[config.mk]
export PLATFORM = asap7
export DESIGN_NAME = pipe_hazard_ctrl
export DESIGN_NICKNAME = d
export VERILOG_FILES = /design/src/rtl/pipe_pkg.sv /design/src/rtl/fwd_sel.sv /design/src/rtl/pipe_hazard_ctrl.sv
export SDC_FILE = /design/constraint.sdc
export NUM_CORES = 1
export LEC_CHECK = 0
export BUFFER_PORTS_ARGS = -buffer_cell BUFx2_ASAP7_75t_R
export CAP_MARGIN = 40
export CORE_UTILIZATION = 45
export CORNER = WC
export DETAILED_ROUTE_END_ITERATION = 10
export GPL_ROUTABILITY_DRIVEN = 1
export GPL_TIMING_DRIVEN = 0
export PLACE_DENSITY = 0.91
export SLEW_MARGIN = 20
export SYNTH_ARGS = -nofsm -noshare
export SYNTH_HDL_FRONTEND = slang
export SYNTH_HIERARCHICAL = 1
export SYNTH_MINIMUM_KEEP_SIZE = 0
export SYNTH_SLANG_ARGS = --single-unit
export TNS_END_PERCENT = 20
[constraint.sdc]
# times in ps, capacitances in fF
create_clock -name clk -period 840 [get_ports clk]
set_input_delay 0 -clock clk [delete_from_list [all_inputs] [get_ports clk]]
set_output_delay 0 -clock clk [all_outputs]
set_load 2 [all_outputs]
[src/rtl/pipe_pkg.sv]
// Shared types for the pipeline hazard controller: operand forward selects
// and the multicycle hold FSM states.
package pipe_pkg;

  typedef enum logic [1:0] {
    FWD_RF  = 2'b00,
    FWD_WB  = 2'b01,
    FWD_MEM = 2'b10
  } fwd_sel_t;

  typedef enum logic {
    RUN     = 1'b0,
    MC_WAIT = 1'b1
  } hz_state_t;

endpackage

[src/rtl/fwd_sel.sv]
// One operand's forwarding decision: the youngest in-flight writer wins, so
// Memory takes priority over Writeback; x0 is never forwarded.
module fwd_sel
  import pipe_pkg::*;
#(
  parameter int unsigned REG_AW = 5
) (
  input  logic [REG_AW-1:0] rs,
  input  logic [REG_AW-1:0] rd_m,
  input  logic              regwrite_m,
  input  logic [REG_AW-1:0] rd_w,
  input  logic              regwrite_w,
  output logic [1:0]        sel
);

  fwd_sel_t sel_enc;

  // Priority compare: Memory stage result before Writeback result.
  always_comb begin
    sel_enc = FWD_RF;
    if (regwrite_m && (rd_m != '0) && (rd_m == rs)) begin
      sel_enc = FWD_MEM;
    end else if (regwrite_w && (rd_w != '0) && (rd_w == rs)) begin
      sel_enc = FWD_WB;
    end
  end

  assign sel = sel_enc;

endmodule

[src/rtl/pipe_hazard_ctrl.sv]
// Five-stage pipeline hazard unit: operand forwarding, load-use stall,
// branch flush, multicycle-op hold with timeout, optional perf counters.
// Optional feature macro: PIPE_PERF_EN (stall/flush cycle counters).
module pipe_hazard_ctrl
  import pipe_pkg::*;
#(
  parameter int unsigned REG_AW     = 5,
  parameter int unsigned MC_TIMEOUT = 64,
  parameter int unsigned CNT_W      = 32
) (
  input  logic              clk,
  input  logic              rst,
  input  logic [REG_AW-1:0] rs1_d,
  input  logic [REG_AW-1:0] rs2_d,
  input  logic [REG_AW-1:0] rs1_e,
  input  logic [REG_AW-1:0] rs2_e,
  input  logic [REG_AW-1:0] rd_e,
  input  logic              load_e,
  input  logic [REG_AW-1:0] rd_m,
  input  logic [REG_AW-1:0] rd_w,
  input  logic              regwrite_m,
  input  logic              regwrite_w,
  input  logic              pcsrc_e,
  input  logic              mc_req_e,
  input  logic              mc_done,
  output logic [1:0]        forward_a_e,
  output logic [1:0]        forward_b_e,
  output logic              stall_f,
  output logic              stall_d,
  output logic              stall_e,
  output logic              flush_d,
  output logic              flush_e,
  output logic              flush_m,
  output logic              mc_go,
  output logic              mc_err,
  output logic [CNT_W-1:0]  stall_cnt,
  output logic [CNT_W-1:0]  flush_cnt
);

  localparam int unsigned TO_W = (MC_TIMEOUT > 2) ? $clog2(MC_TIMEOUT) : 1;
  localparam logic [TO_W-1:0] TO_LAST = TO_W'(MC_TIMEOUT - 1);

  hz_state_t       state_q, state_d;
  logic [TO_W-1:0] to_cnt_q, to_cnt_d;
  logic            load_use;
  logic            mc_hold;

  fwd_sel #(.REG_AW(REG_AW)) u_fwd_a (
    .rs         (rs1_e),
    .rd_m       (rd_m),
    .regwrite_m (regwrite_m),
    .rd_w       (rd_w),
    .regwrite_w (regwrite_w),
    .sel        (forward_a_e)
  );

  fwd_sel #(.REG_AW(REG_AW)) u_fwd_b (
    .rs         (rs2_e),
    .rd_m       (rd_m),
    .regwrite_m (regwrite_m),
    .rd_w       (rd_w),
    .regwrite_w (regwrite_w),
    .sel        (forward_b_e)
  );

  assign load_use = load_e && (rd_e != '0) && ((rd_e == rs1_d) || (rd_e == rs2_d));

  // Multicycle FSM next state, start/timeout pulses and the pipe-hold request.
  always_comb begin
    state_d  = state_q;
    to_cnt_d = to_cnt_q;
    mc_hold  = 1'b0;
    mc_go    = 1'b0;
    mc_err   = 1'b0;
    case (state_q)
      RUN: begin
        // E never stalls in RUN, so every RUN cycle with mc_req_e is a new op.
        if (mc_req_e) begin
          mc_go = 1'b1;
          if (!pcsrc_e && !mc_done) begin
            state_d  = MC_WAIT;
            to_cnt_d = '0;
            mc_hold  = 1'b1;
          end
        end
      end
      MC_WAIT: begin
        if (mc_done) begin
          state_d = RUN;
        end else if (to_cnt_q == TO_LAST) begin
          mc_err  = 1'b1;
          state_d = RUN;
        end else begin
          mc_hold  = 1'b1;
          to_cnt_d = to_cnt_q + 1'b1;
        end
      end
      default: state_d = RUN;
    endcase
    if (rst) begin
      state_d  = RUN;
      to_cnt_d = '0;
      mc_hold  = 1'b0;
      mc_go    = 1'b0;
      mc_err   = 1'b0;
    end
  end

  // FSM state and timeout counter registers.
  always_ff @(posedge clk) begin
    if (rst) begin
      state_q  <= RUN;
      to_cnt_q <= '0;
    end else begin
      state_q  <= state_d;
      to_cnt_q <= to_cnt_d;
    end
  end

  // Stall/flush decode; a taken branch beats load-use, a multicycle hold
  // already freezes D so the load-use bubble is not needed.
  always_comb begin
    stall_f = 1'b0;
    stall_d = 1'b0;
    stall_e = 1'b0;
    flush_d = 1'b0;
    flush_e = 1'b0;
    flush_m = 1'b0;
    if (!rst) begin
      stall_f = mc_hold || (load_use && !pcsrc_e);
      stall_d = mc_hold || (load_use && !pcsrc_e);
      stall_e = mc_hold;
      flush_m = mc_hold;
      flush_d = pcsrc_e;
      flush_e = pcsrc_e || (load_use && !mc_hold);
    end
  end

`ifdef PIPE_PERF_EN
  logic [CNT_W-1:0] stall_cnt_q, flush_cnt_q;

  // Saturating event counters.
  always_ff @(posedge clk) begin
    if (rst) begin
      stall_cnt_q <= '0;
      flush_cnt_q <= '0;
    end else begin
      if (stall_f && (stall_cnt_q != '1)) stall_cnt_q <= stall_cnt_q + 1'b1;
      if (flush_e && (flush_cnt_q != '1)) flush_cnt_q <= flush_cnt_q + 1'b1;
    end
  end

  assign stall_cnt = stall_cnt_q;
  assign flush_cnt = flush_cnt_q;
`else
  assign stall_cnt = '0;
  assign flush_cnt = '0;
`endif

endmodule

# Word level (Yosys, flattened, before mapping)
# Cells that the tools add are included.
# classes
n_reduce_logical	21
addsub	1
n_lt_le_gt_ge	0
n_mul	0
shifts	0
muxes	26
bitwise_logic	1
eq_ne	11
div_mod_pow	0
# ops
cell	count
5-bit == test	6
6-bit two-way mux	4
1-bit two-way mux	18
5-bit nonzero test	3
6-bit case mux with 2 select lines	1
1-bit logical AND	11
2-bit inequality test, second input constant	4
6-bit by 1-bit adder with 6-bit output, second input constant	1
6-bit == test, second input constant	1
2-bit two-way mux	2
4-bit AND reduction	1
1-bit zero test	3
1-bit logical OR	3
1-bit case mux with 2 select lines	1
1-bit NOT	1
# totals
reg_bits	7
out_inout_bits	76
mem_bits_rw	0
elab_cells	62
romBits	0
latchBits	0
mem_count	0

# Logic depth before layout (Yosys ltp)
# Gate-level depths: netlist of the first run.
# logic_depth
word_depth	10
mapped_depth	6
ltp_nobuf	5

# Hierarchy
# The synthesis of the first run kept the hierarchy.
# by_module_without_submodules
mod	instances	seq_area_each_um2	area_each_um2	cells_per_inst
pipe_hazard_ctrl	1	2.041	12.845	130
fwd_sel	2	0.000	2.741	21

# Least setup slack after synthesis of the first run
# OpenSTA, ideal clock, no wires.
# synth_timing
path_type	flip-flop to flip-flop
from	register to_cnt_q[0]
to	register to_cnt_q[1]
n_path_buf	1
synth_period_minus_slack_ps	407.6
arrival_time_ps	399.7
stages_incl_launch_ff	7
setup_slack_ps	432.4
cell_sequence	DFFHQNx1 -> OR5x2 -> OA21x2 -> OAI21x1 -> OAI21x1 -> OA211x2 -> BUFx6f
# synth_between
elab_chain_len	4
elab_cells_between_ends	7
cone_classes	add/sub: 1; eq/ne: 2; mux: 3; reduce/logical: 1
# synth_rtl
item	line	rtl
start: declaration	pipe_hazard_ctrl.sv:44	logic [TO_W-1:0] to_cnt_q, to_cnt_d;
start signal: assignment	pipe_hazard_ctrl.sv:116	to_cnt_q <= to_cnt_d;
6-bit by 1-bit adder with 6-bit output	pipe_hazard_ctrl.sv:95	to_cnt_d = to_cnt_q + 1'b1;
6-bit two-way mux	pipe_hazard_ctrl.sv:90	end else if (to_cnt_q == TO_LAST) begin
6-bit two-way mux	pipe_hazard_ctrl.sv:88	if (mc_done) begin
6-bit case mux with 2 select lines	pipe_hazard_ctrl.sv:75	case (state_q)
# Several ways; a longest one is shown, not always the timed one. The select of a mux whose other input is x is not followed.
# A chain may end at the register's enable or synchronous reset.

# Final worst setup path of the first run
# layout_timing
from	register to_cnt_q[0]
to	output stall_f
# layout_between
elab_chain_len	7
# layout_rtl
item	line	rtl
6-bit == test	pipe_hazard_ctrl.sv:90	
1-bit two-way mux	pipe_hazard_ctrl.sv:90	
1-bit two-way mux	pipe_hazard_ctrl.sv:88	
1-bit case mux with 2 select lines	pipe_hazard_ctrl.sv:75	
1-bit two-way mux	-	
1-bit logical OR	pipe_hazard_ctrl.sv:130	stall_f = mc_hold || (load_use && !pcsrc_e);
1-bit two-way mux	pipe_hazard_ctrl.sv:129	if (!rst) begin
end: declaration	pipe_hazard_ctrl.sv:28	output logic stall_f,
# No other way between the ends.

==> metrics.md, run 1 <==
| Metric | Value |
|---|---|
| Placer Congestion | `0.496` |
| Slew Limit Headroom | `about 65%` |
| Clock transition at path regs | `around 23 ps` |
| Syn Area/Cell | `0.107 sq um` |
| CP startpoint kind | `register` |
| Maxcap violations | `0` |
| Most used routing layer | `M3` |
| 1st-iter DRT viols | `2` |
| Peak Freq | `around 2.1 GHz` |
| Area grow syn2layout | `46.6%` |
| Worst skew pair latency | `about 54 ps` |
| Core footprint | `around 39 sq um` |
| Power Density | `around 1300 mW/mm^2` |
| Reg2Reg Depth | `6` |
| Port bufs | `54` |
| Synth unique cells | `26` |
| Global-route wire length before repair | `approximately 630 um` |
| Detailed Routing Iterations Pass 1 | `2` |
| CTS tree | `done` |
| GRT M4 Usage | `around 5.5%` |
| Asr flop ratio synth | `0%` |
| Post-detail-place hpwl | `380 um` |
| CP startpoint | `to_cnt_q[0]$_SDFFE_PP0P_` |
| Gr usage total | `6.96%` |
| Largest net degree at the start of global routing | `10` |
| Final Hold Viols | `0` |
| GR Layer Usage M3 | `14.1%` |
| Vias in the first global route | `between 1.5k and 2k` |
| Final worst path period share | `57.5%` |
| Max VDD drop | `0.440 mV` |
| Wire per inst | `1.15 um` |
| Hold Crit Class | `in2reg` |
| Grt M2 use | `around a tenth` |
| Total I/O pin count | `between 100 and 150` |
| Number of remaining DRC errors | `0` |
| Final min period | `483 ps` |
| Cts bufs inserted | `3` |
| Post-CTS Resized | `0` |
| Final wirelength | `~390 um` |
| Longest Clk Path Bufs | `2` |
| Ant. Diodes | `0` |
| Kind of critical path | `reg2out` |
| Ys Warns | `34` |
| Hold depth | `4` |
| Clock sinks | `7` |
| Setup TNS | `0 ps` |
| Synth Cell Area | `between 15 and 20 sq um` |
| Die Area | `~70 sq um` |
| Via count | `~1.6k` |
| # rows | `23` |
| Pleak | `approximately 380 nW` |
| CP arrival | `about 480 ps` |
| H-tree Lvls | `1` |
| Sequential area share after synthesis | `between 10% and 20%` |
| Nets | `340` |
| Synth Instances | `between 150 and 200` |
| Via-to-Cell Ratio | `about 4.6` |
| Min-delay src | `mc_done` |
| RR Startpoint | `to_cnt_q[0]$_SDFFE_PP0P_` |
| CP required | `~840 ps` |
| Cells after DPL | `~340` |
| Finished Layout Cells | `about 340` |
| Worst Skew | `3.47 ps` |
| Initial core utilization | `~47%` |
| RSZ-0062 raised after global routing | `no` |
| Top FF cell, synth | `DFFHQNx1` |
| Worst Hold Path EP | `to_cnt_q[4]$_SDFFE_PP0P_` |
| ANT nets after route | `0` |
| Worst r2r dst | `to_cnt_q[2]$_SDFFE_PP0P_` |
| CP Max Fanout | `6` |
| Critical Path End Type | `primary output` |
| Final setup fails | `0` |
| WHS | `14.2 ps` |
| Synth Register Bits | `7` |
| Post-CTS Setup Bufs | `0` |
| Worst-margin pin slew | `between 100 and 150 ps` |
| Root Buffer | `BUFx2` |
| Global route total overflow | `0` |
| Status | `complete, no violations` |
| Final Max Slew Viols | `0` |
| R2R Setup Slk | `407 ps` |
| Die Y | `around 8.4 um` |
| Hold-fix buffer count after cts | `3` |
| Die X | `between 8 and 9 um` |
| Share of cells above drive strength 1 | `around 57%` |
==> worst max path at each step <==
stage | end | slack [ps] | depth (start not counted)
2_1_floorplan | to_cnt_q[1]$_SDFFE_PP0P_ | 432 | 6
3_3_place_gp | to_cnt_q[2]$_SDFFE_PP0P_ | 416 | 6
3_5_place_dp | to_cnt_q[1]$_SDFFE_PP0P_ | 414 | 6
4_1_cts | stall_f | 356 | 7
5_1_grt | stall_f | 344 | 7
6_report | stall_f | 357 | 7
==> power by group <==
group	leakage, nW	internal (mW)	total, mW	switching [mW]
sequential	17.7	0.00789	0.00802	0.000107
clock	3.77	0.00372	0.00645	0.00273
combinational	361	0.0103	0.0195	0.00882
total	382	0.0219	0.0340	0.0117
==> flip-flops by register name (all words and copies together) (netlist names) <==
register  count
to_cnt_q      6
state_q       1
==> per-layer routing <==
metal / part of all wire (%) / wire length (um) / vias to the layer above
M3: 42 / 165 / 132
M6: 0 / 0 / 0
M2: 26 / 100 / 688
M1: - / - / 683
M4: 17 / 65 / 71
M7: 0 / 0 / -
M5: 16 / 61 / 0
==> worst max-delay path, stage by stage (launching register included) <==
cell and delay [ps]:
DFFHQNx1 104, OR5x2 102, OA21x2 47, OA21x2 39
AND2x2 36, AO21x1 38, BUFx2 30, BUFx2 32
==> area by class of cell <==
type / count / area (sq um)
plain buffers: 68 / 5.10
clock buffers: 4 / 0.292
fillers: 223 / 12.4
inverters: 9 / 0.394
multi-input cells: 87 / 10.7
flip-flops and latches: 7 / 2.04
well taps: 46 / 1.34
tie cells: 64 / 2.80
repair buffers: 57 / 4.16
==> Yosys cell counts (all sizes together), types with 2 or more instances <==
cell type / instances / share of area [%]
OR4: 5 / 2.8
AND5: 6 / 5.7
NAND2: 5 / 2.4
OR3: 2 / 0.95
BUF: 68 / 28
NOR2: 5 / 3.0
AO21: 8 / 3.8
XNOR2: 26 / 23
DFFHQN: 7 / 11
AND2: 6 / 2.9
OAI21: 5 / 3.2
OR5: 3 / 2.1
OR2: 2 / 1.1
INV: 9 / 2.1
OA21: 3 / 1.7
OA211: 2 / 1.3
AND3: 7 / 3.3
==> cells by family (layout without fill, tap and decap cells) <==
logic type	count (synthesis)	after routing	synth area share [%]
and+or+nand+nor	42	42	24.8
DFF	7	7	11.1
AOI/OAI and AO/OA	19	19	10.6
buffers and inverters	77	138	30.0
other	1	64	0.239
xor gates and xnor gates	26	26	23.2
==> cell usage in the layout, fill, tap and decap left out <==
master      n
XNOR2x2    20
OR2x4       1
AOI21x1     1
OA21x2      3
OR5x1       1
OR3x1       2
INVx1       9
AND2x2      6
NOR2x1      3
NAND2x1     5
BUFx6f      2
AND4x1      1
DFFHQNx1    7
TIELOx1    64
OR5x2       2
XNOR2x1     6
OA211x2     2
AO21x1      8
OR2x2       1
NOR2x2      2
AND5x2      2
AND3x1      7
BUFx2     127
OAI21x1     5
AND5x1      4
OR4x1       5
==> per-stage QoR <==
step	utilization, %	instance area, sq um	worst slack [ps]	total power [mW]
global placement	67.2	26.4	416	0.0273
CTS	68.5	26.9	356	0.0339
global route	68.5	26.9	344	0.0355
floorplan	-	21.1	432	0.0223
finish	68.5	26.9	357	0.0340
detailed placement	67.2	26.4	414	0.0274
Power figures use the tool's default switching activity.
==> run 2, diff against run 1 <==
--- a/config.mk
+++ b/config.mk
@@ -5,14 +5,15 @@
 export SDC_FILE = /design/constraint.sdc
 export NUM_CORES = 1
 export LEC_CHECK = 0
+export ABC_AREA = 1
 export BUFFER_PORTS_ARGS = -buffer_cell BUFx2_ASAP7_75t_R
 export CAP_MARGIN = 40
-export CORE_UTILIZATION = 45
+export CORE_UTILIZATION = 44
 export CORNER = WC
 export DETAILED_ROUTE_END_ITERATION = 10
 export GPL_ROUTABILITY_DRIVEN = 1
 export GPL_TIMING_DRIVEN = 0
-export PLACE_DENSITY = 0.91
+export PLACE_DENSITY = 0.85
 export SLEW_MARGIN = 20
 export SYNTH_ARGS = -nofsm -noshare
 export SYNTH_HDL_FRONTEND = slang
==> constraint.sdc (replaced) <==
# times in ps, capacitances in fF
create_clock -name clk -period 480 [get_ports clk]
set_input_delay 0 -clock clk [delete_from_list [all_inputs] [get_ports clk]]
set_output_delay 0 -clock clk [all_outputs]
set_load 2 [all_outputs]
==> metrics.md, run 2 <==
| Metric | Value |
|---|---|
| ANT nets after route | `0 (unchanged)` |
| Setup TNS | `0 ps (unchanged)` |
| Total I/O pin count | `119 (unchanged)` |
| Comb pwr share | `61.1% (+3.7 points)` |
| WHS | `16.9 ps (+2.77 ps)` |
| Vias in the first global route | `1815 (+11%)` |
| Kind of critical path | `reg2out` |
| Number of remaining DRC errors | `0 (unchanged)` |
| Simple logic cell fraction of the synthesized area | `33.7% (+8.9 points)` |
| Final worst path period share | `92.8%` |
| Die X | `8.99 um (+7.2%)` |
| Wire per inst | `1.14 um (-0.49%)` |
| Critical Path End Type | `primary output` |
| Finished Layout Cells | `370 (+8.2%)` |
| XOR/XNOR Fraction of Synth Area | `20.0% (-3.3 points)` |
| Biggest register | `to_cnt_q` |
| Adder-Cell Fraction of Synth Area | `0% (unchanged)` |
| Die Area | `80.7 sq um (+15%)` |
| Initial core utilization | `46.0% (-0.68 points)` |
| Pleak | `386 nW (+1.0%)` |
| Cells after DPL | `364 (+8.7%)` |
| # rows | `25 (+8.7%)` |
| Maxcap violations | `0 (unchanged)` |
| Cts bufs inserted | `3 (unchanged)` |
| Sw Share | `39.3% (+5.0 points)` |
| 1st-iter DRT viols | `14 (+12)` |
| Seq pwr share | `21.4% (-2.2 points)` |
| Area occupied by multi-input gates | `13.9 sq um (+29%)` |
| Die Y | `8.99 um (+7.2%)` |
| Final setup fails | `0 (unchanged)` |
| Ant. Diodes | `0 (unchanged)` |
| Worst skew pair latency | `55 ps (about the same)` |
| Post-synthesis compound-gate area fraction | `10.9% (+0.35 points)` |
| Largest family of logic cells by synthesized area | `simple AND/OR/NAND/NOR gates` |
| Peak Freq | `2.24 GHz` |
| Top cell type's share of synthesized area | `22.4% (-3.8 points)` |
| CP Cell Sequence | `NOR2x2 -> NAND2x2 -> OAI21x1 -> NAND2x2 -> NAND2x1 -> INVx1 -> BUFx2 -> BUFx2` |
| Final wirelength | `422 um (+7.7%)` |
| Most numerous cell in the Yosys netlist | `BUFx2` |
| Cell taking the most area after synthesis | `BUFx2` |
| Worst-margin pin slew | `85.7 ps (-27.3 ps)` |
| Core footprint | `46.7 sq um (+19%)` |
| Clock transition at path regs | `24 ps (about the same)` |
| H-tree Lvls | `1 (unchanged)` |
| Clock sinks | `7 (unchanged)` |
| Synth Instances | `197 (+15%)` |
| Largest registers | `to_cnt_q x6, state_q x1` |
| Global route total overflow | `0 (unchanged)` |
| Syn Area/Cell | `0.109 sq um (+2.3%)` |
| Most frequent cells in the layout | `BUFx2 (126), TIELOx1 (64), NAND2x1 (17), NOR2x1 (16), INVx1 (13)` |
| Final Hold Viols | `0 (unchanged)` |
| Area grow syn2layout | `40.0%` |
| Worst Skew | `4.20 ps (+0.730 ps)` |
| Largest net degree at the start of global routing | `7 (-3)` |
| CTS tree | `done` |
| CP startpoint kind | `register` |
| Longest Clk Path Bufs | `2 (unchanged)` |
| Top cells by area, synth | `BUFx2 (22%), DFFHQNx1 (9.5%), NAND2x1 (6.9%)` |
| Root Buffer | `BUFx2` |
| Final worst slack | `34.6 ps (-323 ps)` |
| Post-CTS Setup Bufs | `0 (unchanged)` |
| Max VDD drop | `0.571 mV (+30%)` |
| Post-CTS Resized | `0 (unchanged)` |
| Gr usage total | `6.88% (-0.078 points)` |
| Asr flop ratio synth | `0% (unchanged)` |
| Post-synth top cells | `BUFx2 (66), NAND2x1 (17), NOR2x1 (16)` |
| Clk network pwr share | `17.5% (-1.5 points)` |
| Final min period | `between 400 and 500 ps` |
| Slowest CP cell | `DFFHQNx1` |
| Via-to-Cell Ratio | `4.43 (-3.8%)` |
| Synth Cell Area | `21.5 sq um (+17%)` |
| Int Power | `39.4 uW (+79%)` |
| Commonest non-fill, non-tap cell in the layout | `BUFx2` |
| Max stage delay on crit path | `102 ps (-2 ps)` |
| Via count | `1639 (+4.1%)` |
| Slew Limit Headroom | `73.2% (+8.5 points)` |
| Nets | `364 (+7.1%)` |
| Reg area | `2.04 sq um (unchanged)` |
| RSZ-0062 raised after global routing | `no` |
| Sequential area share after synthesis | `9.50% (-1.6 points)` |
| Share of cells above drive strength 1 | `51.6% (-5.2 points)` |
| CP top delay family | `simple AND/OR/NAND/NOR gates` |
| Global-route wire length before repair | `710 um (+13%)` |
| Status | `complete, no violations` |
| Detailed Routing Iterations Pass 1 | `2 (unchanged)` |
| Port bufs | `54 (unchanged)` |
| Max reg flops | `6 (unchanged)` |
| Ys Warns | `34 (unchanged)` |
| CP required | `480 ps (-360 ps)` |
| Post-detail-place hpwl | `413 um (+8.7%)` |
| Final Max Slew Viols | `0 (unchanged)` |
| Synth Register Bits | `7 (unchanged)` |
| CP Max Fanout | `6 (unchanged)` |
| Buf+Inv Stages, Crit Path | `3 (+1)` |
| Top FF cell, synth | `DFFHQNx1` |
| Synth unique cells | `27 (+3.8%)` |
| Filler Cells Inserted | `272 (+22%)` |
| Placer Congestion | `0.521 (+5.0%)` |
| Pre-CTS setup slack | `101 ps (-313 ps)` |
| CP arrival | `445 ps (-37 ps)` |
| P_sw | `25.8 uW (+120%)` |
| Power Density | `2180 mW/mm^2 (+72%)` |
| Hold Crit Class | `in2reg` |
run 2: power by group through the flow:
| stage | clock, mW | sequential (mW) | combinational [mW] |
|---|---|---|---|
| 6_report | 0.0115 | 0.0140 | 0.0400 |
| 3_5_place_dp | 0 | 0.0145 | 0.0394 |
| 4_1_cts | 0.0117 | 0.0140 | 0.0396 |
| 2_1_floorplan | 0 | 0.0144 | 0.0299 |
| 3_3_place_gp | 0 | 0.0145 | 0.0391 |
| 5_1_grt | 0.0125 | 0.0140 | 0.0422 |
run 2: cell type report:
cell class,instances,area share [%]
inverter,15,2.38
sequential,7,6.79
tap,50,4.85
timing repair buffer,56,13.6
buffer,66,16.0
multi-input combinational,108,46.1
clock buffer,4,0.970
tie,64,9.31
run 2: logic make-up (layout without fill, tap and decap cells):
logic type,count (synthesis),after routing
AOI/OAI and AO/OA,21,21
buffers and inverters,81,141
xor gates and xnor gates,26,26
and+or+nand+nor,61,61
other,1,64
DFF,7,7
run 2: routing by layer:
metal / routed length (um) / up-vias / global-route usage (%)
M1: - / 712 / -
M2: 99 / 713 / 9.51
M3: 193 / 133 / 13.9
M4: 63 / 79 / 5.19
M5: 66 / 2 / 5.44
M6: 0 / 0 / 0
M7: 0 / - / 0
run 2: path summary, 6_finish.rpt:
| check | cells past startpoint | endpoint | slack, ps | start |
|---|---|---|---|---|
| max | 8 | stall_e | 35 | to_cnt_q[0]$_SDFFE_PP0P_ |
| min | 4 | to_cnt_q[4]$_SDFFE_PP0P_ | 17 | rst |
| max reg2reg | 7 | to_cnt_q[3]$_SDFFE_PP0P_ | 121 | to_cnt_q[0]$_SDFFE_PP0P_ |
| min reg2reg | 1 | to_cnt_q[5]$_SDFFE_PP0P_ | 82 | to_cnt_q[5]$_SDFFE_PP0P_ |
run 2: through the flow:
stage / power, mW / util (%) / cell area (sq um)
after floorplan: 0.0444 / - / 24.2
after global placement: 0.0536 / 63.5 / 29.6
after detailed placement: 0.0538 / 63.5 / 29.6
after CTS: 0.0653 / 64.4 / 30.1
after global routing: 0.0687 / 64.4 / 30.1
final: 0.0655 / 64.4 / 30.1
run 2: tightest hold or removal path, stage by stage:
cell     delay [ps]
BUFx2            19
BUFx2            31
BUFx2            30
AOI21x1          11
run 2: what timing repair did:
item                                    in CTS  in global routing
endpoints found under the hold margin        1                  0
endpoints found under the setup margin       0                  0
hold buffers                                 2                  0
